## src/rtl/seq_pkg.sv

```systemverilog
// rtl/seq_pkg.sv - shared types and constants for the conversion sequencer
package seq_pkg;

  // Default field widths for the sample-length and conversion-length inputs
  localparam int SAMP_W_DEF = 8;
  localparam int BIT_W_DEF  = 5;

  // Smallest phase length; a programmed length of zero is treated as this
  localparam int MIN_LEN = 1;

  // Sequencer phases, in frame order
  typedef enum logic [2:0] {
    ST_IDLE = 3'd0,
    ST_INIT = 3'd1,
    ST_SAMP = 3'd2,
    ST_COMP = 3'd3,
    ST_UPD  = 3'd4,
    ST_DONE = 3'd5
  } seq_state_t;

endpackage

```

## src/rtl/seq_cnt.sv

```systemverilog
// rtl/seq_cnt.sv - loadable down-counter with zero flag
module seq_cnt #(
  parameter int W = 8
) (
  input  logic         clk,
  input  logic         rst,
  input  logic         load,
  input  logic         dec,
  input  logic [W-1:0] load_val,
  output logic [W-1:0] cnt,
  output logic         zero
);

  // Load wins over decrement; decrement saturates at zero so it can never wrap
  always_ff @(posedge clk or posedge rst) begin
    if (rst) begin
      cnt <= '0;
    end else if (load) begin
      cnt <= load_val;
    end else if (dec && !zero) begin
      cnt <= cnt - W'(1);
    end
  end

  assign zero = (cnt == '0);

endmodule

```

## src/rtl/seq_gen.sv

```systemverilog
// rtl/seq_gen.sv - SAR conversion frame sequencer with registered phase outputs
module seq_gen
  import seq_pkg::*;
#(
  parameter int SAMP_W = SAMP_W_DEF,
  parameter int BIT_W  = BIT_W_DEF
) (
  input  logic              clk,
  input  logic              rst,
  input  logic              start,
  input  logic              abort,
  input  logic              cont,
  input  logic [SAMP_W-1:0] samp_len,
  input  logic [BIT_W-1:0]  conv_len,
  output logic              seq_init,
  output logic              seq_samp,
  output logic              seq_comp,
  output logic              seq_update,
  output logic [BIT_W-1:0]  bit_idx,
  output logic              busy,
  output logic              done
);

  seq_state_t        state;
  seq_state_t        nxt;

  logic              load;
  logic              samp_dec;
  logic              bit_dec;
  logic [SAMP_W-1:0] samp_load;
  logic [BIT_W-1:0]  bit_load;
  logic [SAMP_W-1:0] samp_cnt;
  logic [BIT_W-1:0]  bit_cnt;
  logic              samp_zero;
  logic              bit_zero;

  logic              seq_init_d;
  logic              seq_samp_d;
  logic              seq_comp_d;
  logic              seq_update_d;
  logic              busy_d;
  logic              done_d;
  logic [BIT_W-1:0]  bit_idx_d;

  // Counters hold length-1 so the terminal cycle is the one where they read zero;
  // a zero length clamps to the minimum and therefore also loads zero
  always_comb begin
    samp_load = '0;
    bit_load  = '0;
    if (samp_len != '0) samp_load = samp_len - SAMP_W'(MIN_LEN);
    if (conv_len != '0) bit_load  = conv_len - BIT_W'(MIN_LEN);
  end

  // Sample-phase length counter: runs only while in SAMP
  seq_cnt #(.W(SAMP_W)) u_samp_cnt (
    .clk      (clk),
    .rst      (rst),
    .load     (load),
    .dec      (samp_dec),
    .load_val (samp_load),
    .cnt      (samp_cnt),
    .zero     (samp_zero)
  );

  // Bit-decision counter: steps down once per UPD that loops back to COMP
  seq_cnt #(.W(BIT_W)) u_bit_cnt (
    .clk      (clk),
    .rst      (rst),
    .load     (load),
    .dec      (bit_dec),
    .load_val (bit_load),
    .cnt      (bit_cnt),
    .zero     (bit_zero)
  );

  // State register
  always_ff @(posedge clk or posedge rst) begin
    if (rst) begin
      state <= ST_IDLE;
    end else begin
      state <= nxt;
    end
  end

  // Next-state logic; abort overrides every transition out of a busy state
  always_comb begin
    nxt = state;
    case (state)
      ST_IDLE: if (start) nxt = ST_INIT;
      ST_INIT: nxt = ST_SAMP;
      ST_SAMP: if (samp_zero) nxt = ST_COMP;
      ST_COMP: nxt = ST_UPD;
      ST_UPD:  nxt = bit_zero ? ST_DONE : ST_COMP;
      ST_DONE: nxt = cont ? ST_INIT : ST_IDLE;
      default: nxt = ST_IDLE;
    endcase
    if (abort && state != ST_IDLE) nxt = ST_IDLE;
  end

  // Length capture happens only when a new frame begins, so mid-frame input
  // changes are invisible until the next frame
  always_comb begin
    load     = (state == ST_IDLE && nxt == ST_INIT) ||
               (state == ST_DONE && nxt == ST_INIT);
    samp_dec = (state == ST_SAMP) && (nxt == ST_SAMP);
    bit_dec  = (state == ST_UPD)  && (nxt == ST_COMP);
  end

  // Output decode from the next state so the flopped outputs line up with the state
  always_comb begin
    seq_init_d   = 1'b0;
    seq_samp_d   = 1'b0;
    seq_comp_d   = 1'b0;
    seq_update_d = 1'b0;
    done_d       = 1'b0;
    bit_idx_d    = '0;
    busy_d       = (nxt != ST_IDLE);
    case (nxt)
      ST_INIT: seq_init_d = 1'b1;
      ST_SAMP: seq_samp_d = 1'b1;
      ST_COMP: begin
        seq_comp_d = 1'b1;
        bit_idx_d  = (state == ST_UPD) ? bit_cnt - BIT_W'(1) : bit_cnt;
      end
      ST_UPD: begin
        seq_update_d = 1'b1;
        bit_idx_d    = bit_idx;
      end
      ST_DONE: done_d = 1'b1;
      default: ;
    endcase
  end

  // Output flops: every output is registered so the analog switch controls never glitch
  always_ff @(posedge clk or posedge rst) begin
    if (rst) begin
      seq_init   <= 1'b0;
      seq_samp   <= 1'b0;
      seq_comp   <= 1'b0;
      seq_update <= 1'b0;
      busy       <= 1'b0;
      done       <= 1'b0;
      bit_idx    <= '0;
    end else begin
      seq_init   <= seq_init_d;
      seq_samp   <= seq_samp_d;
      seq_comp   <= seq_comp_d;
      seq_update <= seq_update_d;
      busy       <= busy_d;
      done       <= done_d;
      bit_idx    <= bit_idx_d;
    end
  end

endmodule

```

## config.mk

```make
export PLATFORM = ihp-sg13g2
export DESIGN_NAME = seq_gen
export DESIGN_NICKNAME = d
export VERILOG_FILES = /design/src/rtl/seq_pkg.sv /design/src/rtl/seq_cnt.sv /design/src/rtl/seq_gen.sv
export SDC_FILE = /design/constraint.sdc
export NUM_CORES = 1
export LEC_CHECK = 0
export ABC_AREA = 1
export BUFFER_PORTS_ARGS = -buffer_cell sg13g2_buf_2
export CORE_MARGIN = 24
export CORE_UTILIZATION = 57
export DETAILED_ROUTE_END_ITERATION = 7
export GPL_TIMING_DRIVEN = 0
export HOLD_SLACK_MARGIN = 0.15
export PLACE_DENSITY = 0.81
export SETUP_SLACK_MARGIN = 0.2
export SKIP_CTS_REPAIR_TIMING = 1
export SYNTH_ARGS = -nofsm -noshare
export SYNTH_HDL_FRONTEND = slang
export SYNTH_HIERARCHICAL = 1
export SYNTH_SLANG_ARGS = --single-unit
```

## constraint.sdc

```tcl
create_clock -name clk -period 2.3 [get_ports clk]
set_input_delay 0.115 -clock clk [delete_from_list [all_inputs] [get_ports clk]]
set_output_delay 0.115 -clock clk [all_outputs]
set_load 0.01 [all_outputs]
```

==> results.toml <==
[run_status]
status = "finished clean"

[power_and_ir_drop]
p_comb_share_pct = 40.2
power.internal_mw = 1.29
p_per_area_mw_per_mm2 = 532
seq_power_share_pct = 50.5
p_leak_nw = 105
clock_power_share_pct = 9.3
p_switching_mw = 0.615
vdd_drop_max_uv = 3920
swShare_pct = 32.4

[sta]
min_period_ps = 1980
rsz0062_at_grt = "no"
drv_fanout = 0
worstMarginPinSlew_ps = 244
clock-skew-final_ps = 2.46
setup_viol = 0
maxSlewViolCount = 0
hold_viol = 0
fmax_ghz = 0.506
slew_headroom_pct = 90.3
setup_slack_ps = 324
fin_tns_setup_ps = 0
fin_crit_sh_pct = 85.9

[critical_path]
reg2reg_to = "u_samp_cnt/cnt[2]"
worst_setup_path_end_kind = "flop"
ff2ff_path_depth = 17
path_max_fanout = 8
worstPathRequired_ps = 2380
arrival_ps = 2050
path_class = "flop to flop"
crit_path_start_kind = "flop"
rrSetupSlack_ps = 320
r2r-start = "u_samp_cnt/cnt[0]"

[finish]
syn2layout_area_growth_pct = 13.9
final_layout_size_suffix_gt1_share_pct = 19.5
diodes = 0
fin_nets = 312
fill_cells = 271

[routing]
drt-total-wl_microns = 5150
drc = 0
dr.pass1.iters = 4
wl_per_cell_microns = 17.6
via_per_inst = 5.35
vias = 1568
final_antenna_net_count = 0
drt_iter0_drc = 63

[grt]
grt_pass1_wl_microns = 8250
grt_antenna_before_repair = 0
grt_start_max_net_pins = 9
grt_usage_pct = 5.00
grt-ovfl-total = 0
grt_pass1_vias = 1514

[clock_network]
clk-insertion-delay-late_ps = 190
cts_root_buffer = "buf_4"
htree_levels = 2
cts_buffer_depth = 2
cts.sinks = 27
cts_made_buffers = 5
cts_tree = "built"
clk_pin_slew_ps = 50

[placement]
place_congestion = 0.485
io_buffers = 28
hpwl_microns = 4100
place_ws_ps = 166

[synthesis]
yosys-top-cells-count = "nand2_1 (59), inv_1 (38), dfrbpq_1 (27), nand3_1 (25), nor2_1 (18)"
syn_avg_cell_area_sq_um = 12.8
synth_area_sq_mm = 0.00314
yosysTopAreaCell = "dfrbpq_1"
synth.top_cell.area_share_pct = 42.1
synth_top_cells_by_area = "dfrbpq_1 (42%), nand2_1 (14%), nand3_1 (7.2%), inv_1 (6.6%), o21ai_1 (4.3%)"
synthSimpleGateAreaFrac_pct = 38.9
synth_xor_area_share_pct = 3.24
synth_cell_types = 25
synth_comb_area_leader = "simple AND/OR/NAND/NOR gates"
synth_seq_cells = 27
synth.most_common_cell = "nand2_1"
synth_compound_area_share_pct = 7.86
synthCells = 246
synth_ff_type = "dfrbpq_1"
synth.area.mux_share_pct = 0
synth_warnings = 5
synth_fp_nets = 264
yosysSeqAreaShare_pct = 42.1

[floorplanning]
n_tap_cell = 0
io_pins = 29
die_h_microns = 122
initial_utilization_pct = 62.4
die_x_microns = 122
fp-row-count = 18
fp.coreArea_sq_mm = 0.00503
fp.dieArea_sq_mm = 0.0149

[worst_hold_path]
holdPathEnd = "u_bit_cnt/cnt[4]"
min_from = "conv_len[4]"
hold_path_class = "primary input to flop"
hold_depth = 5

[job]
maxCapViolations = 0
-- worst max path at each step --
| stage | start | endpoint | slack (ps) | cells past startpoint |
|---|---|---|---|---|
| 4_1_cts | u_samp_cnt/cnt[0] | u_samp_cnt/cnt[2] | 140 | 17 |
| 6_report | u_samp_cnt/cnt[0] | u_samp_cnt/cnt[2] | 320 | 17 |
| 3_3_place_gp | u_samp_cnt/cnt[0] | u_samp_cnt/cnt[2] | 260 | 16 |
| 5_1_grt | u_samp_cnt/cnt[0] | u_samp_cnt/cnt[2] | 160 | 17 |
| 2_1_floorplan | u_samp_cnt/cnt[0] | u_bit_cnt/cnt[3] | 620 | 18 |
| 3_5_place_dp | u_samp_cnt/cnt[0] | u_samp_cnt/cnt[2] | 170 | 17 |
-- per-layer routing --
layer / track usage [%] / vias to the layer above / wire, microns
Metal3: 7.93 / 21 / 2290
Metal4: 0 / 2 / 83
Metal2: 12.6 / 650 / 2750
Metal5: 0 / - / 17
Metal1: - / 895 / -
-- critical path, cell delays in order, from the launching register on --
cell and delay (ps):
dfrbpq_1 230, nor2_2 80, nand3_1 150, nor3_2 150
nand3_1 140, inv_1 50, nand2_1 60, nand3_1 90
nand2_2 90, inv_1 80, nand2b_1 90, nor2_2 120
inv_2 80, buf_1 100, buf_2 120, o21ai_1 100
nand2_1 70, nand2_1 40
-- kinds of logic after synthesis --
family	Yosys count
AND/OR/NAND/NOR	143
buffers and inverters	43
flip-flops	27
AO/OA/AOI/OAI	26
XOR/XNOR	7
-- cell usage in the layout, fill, tap and decap left out --
master / n
nor2_1: 17
inv_1: 38
nand2_2: 8
nand2b_2: 1
nor2b_2: 2
xor2_1: 2
nor3_2: 3
buf_2: 31
a22oi_1: 1
nand3_1: 25
nand2b_1: 5
nand2_1: 59
and2_1: 3
a21oi_2: 1
a21oi_1: 8
dfrbpq_1: 27
a21o_1: 1
buf_1: 13
nand4_1: 7
nor3_1: 5
xnor2_1: 5
nor2b_1: 5
o21ai_1: 15
inv_2: 2
buf_4: 5
inv_4: 1
nor2_2: 3
-- state kept, by name, indices dropped and copies added (netlist names), 3 cells and up --
signal / count
u_bit_cnt/cnt: 5
u_samp_cnt/cnt: 8
state: 3
bit_idx: 5
-- power groups by stage --
stage                     clock network, mW  registers, mW  logic, mW
after floorplan                           0          0.962      0.549
after global placement                    0          0.968      0.692
after detailed placement                  0          0.970      0.716
after CTS                             0.181          0.961      0.719
after global routing                  0.197          0.976      0.860
final                                 0.176          0.961      0.764
-- stage by stage --
stage | power [mW] | std cells | hold slack [ps] | utilization, % | instance area, sq um
6_report | 1.90 | 293 | 178 | 71.1 | 3580
5_1_grt | 2.03 | 293 | 182 | 71.1 | 3580
4_1_cts | 1.86 | 285 | 177 | 69.8 | 3510
3_5_place_dp | 1.69 | 279 | 286 | 68.2 | 3430
3_3_place_gp | 1.66 | 274 | 282 | 67.5 | 3390
2_1_floorplan | 1.51 | 246 | 272 | - | 3140
-- area by class of cell --
class / instances / area, sq um / area share (%)
clock inverter: 1 / 5.44 / 0.152
buffer: 3 / 23.6 / 0.659
sequential: 27 / 1320 / 37.0
inverter: 40 / 227 / 6.34
clock buffer: 5 / 72.6 / 2.03
multi-input combinational: 176 / 1570 / 44.0
timing repair buffer: 41 / 352 / 9.84
(Power assumes the default switching activity.)
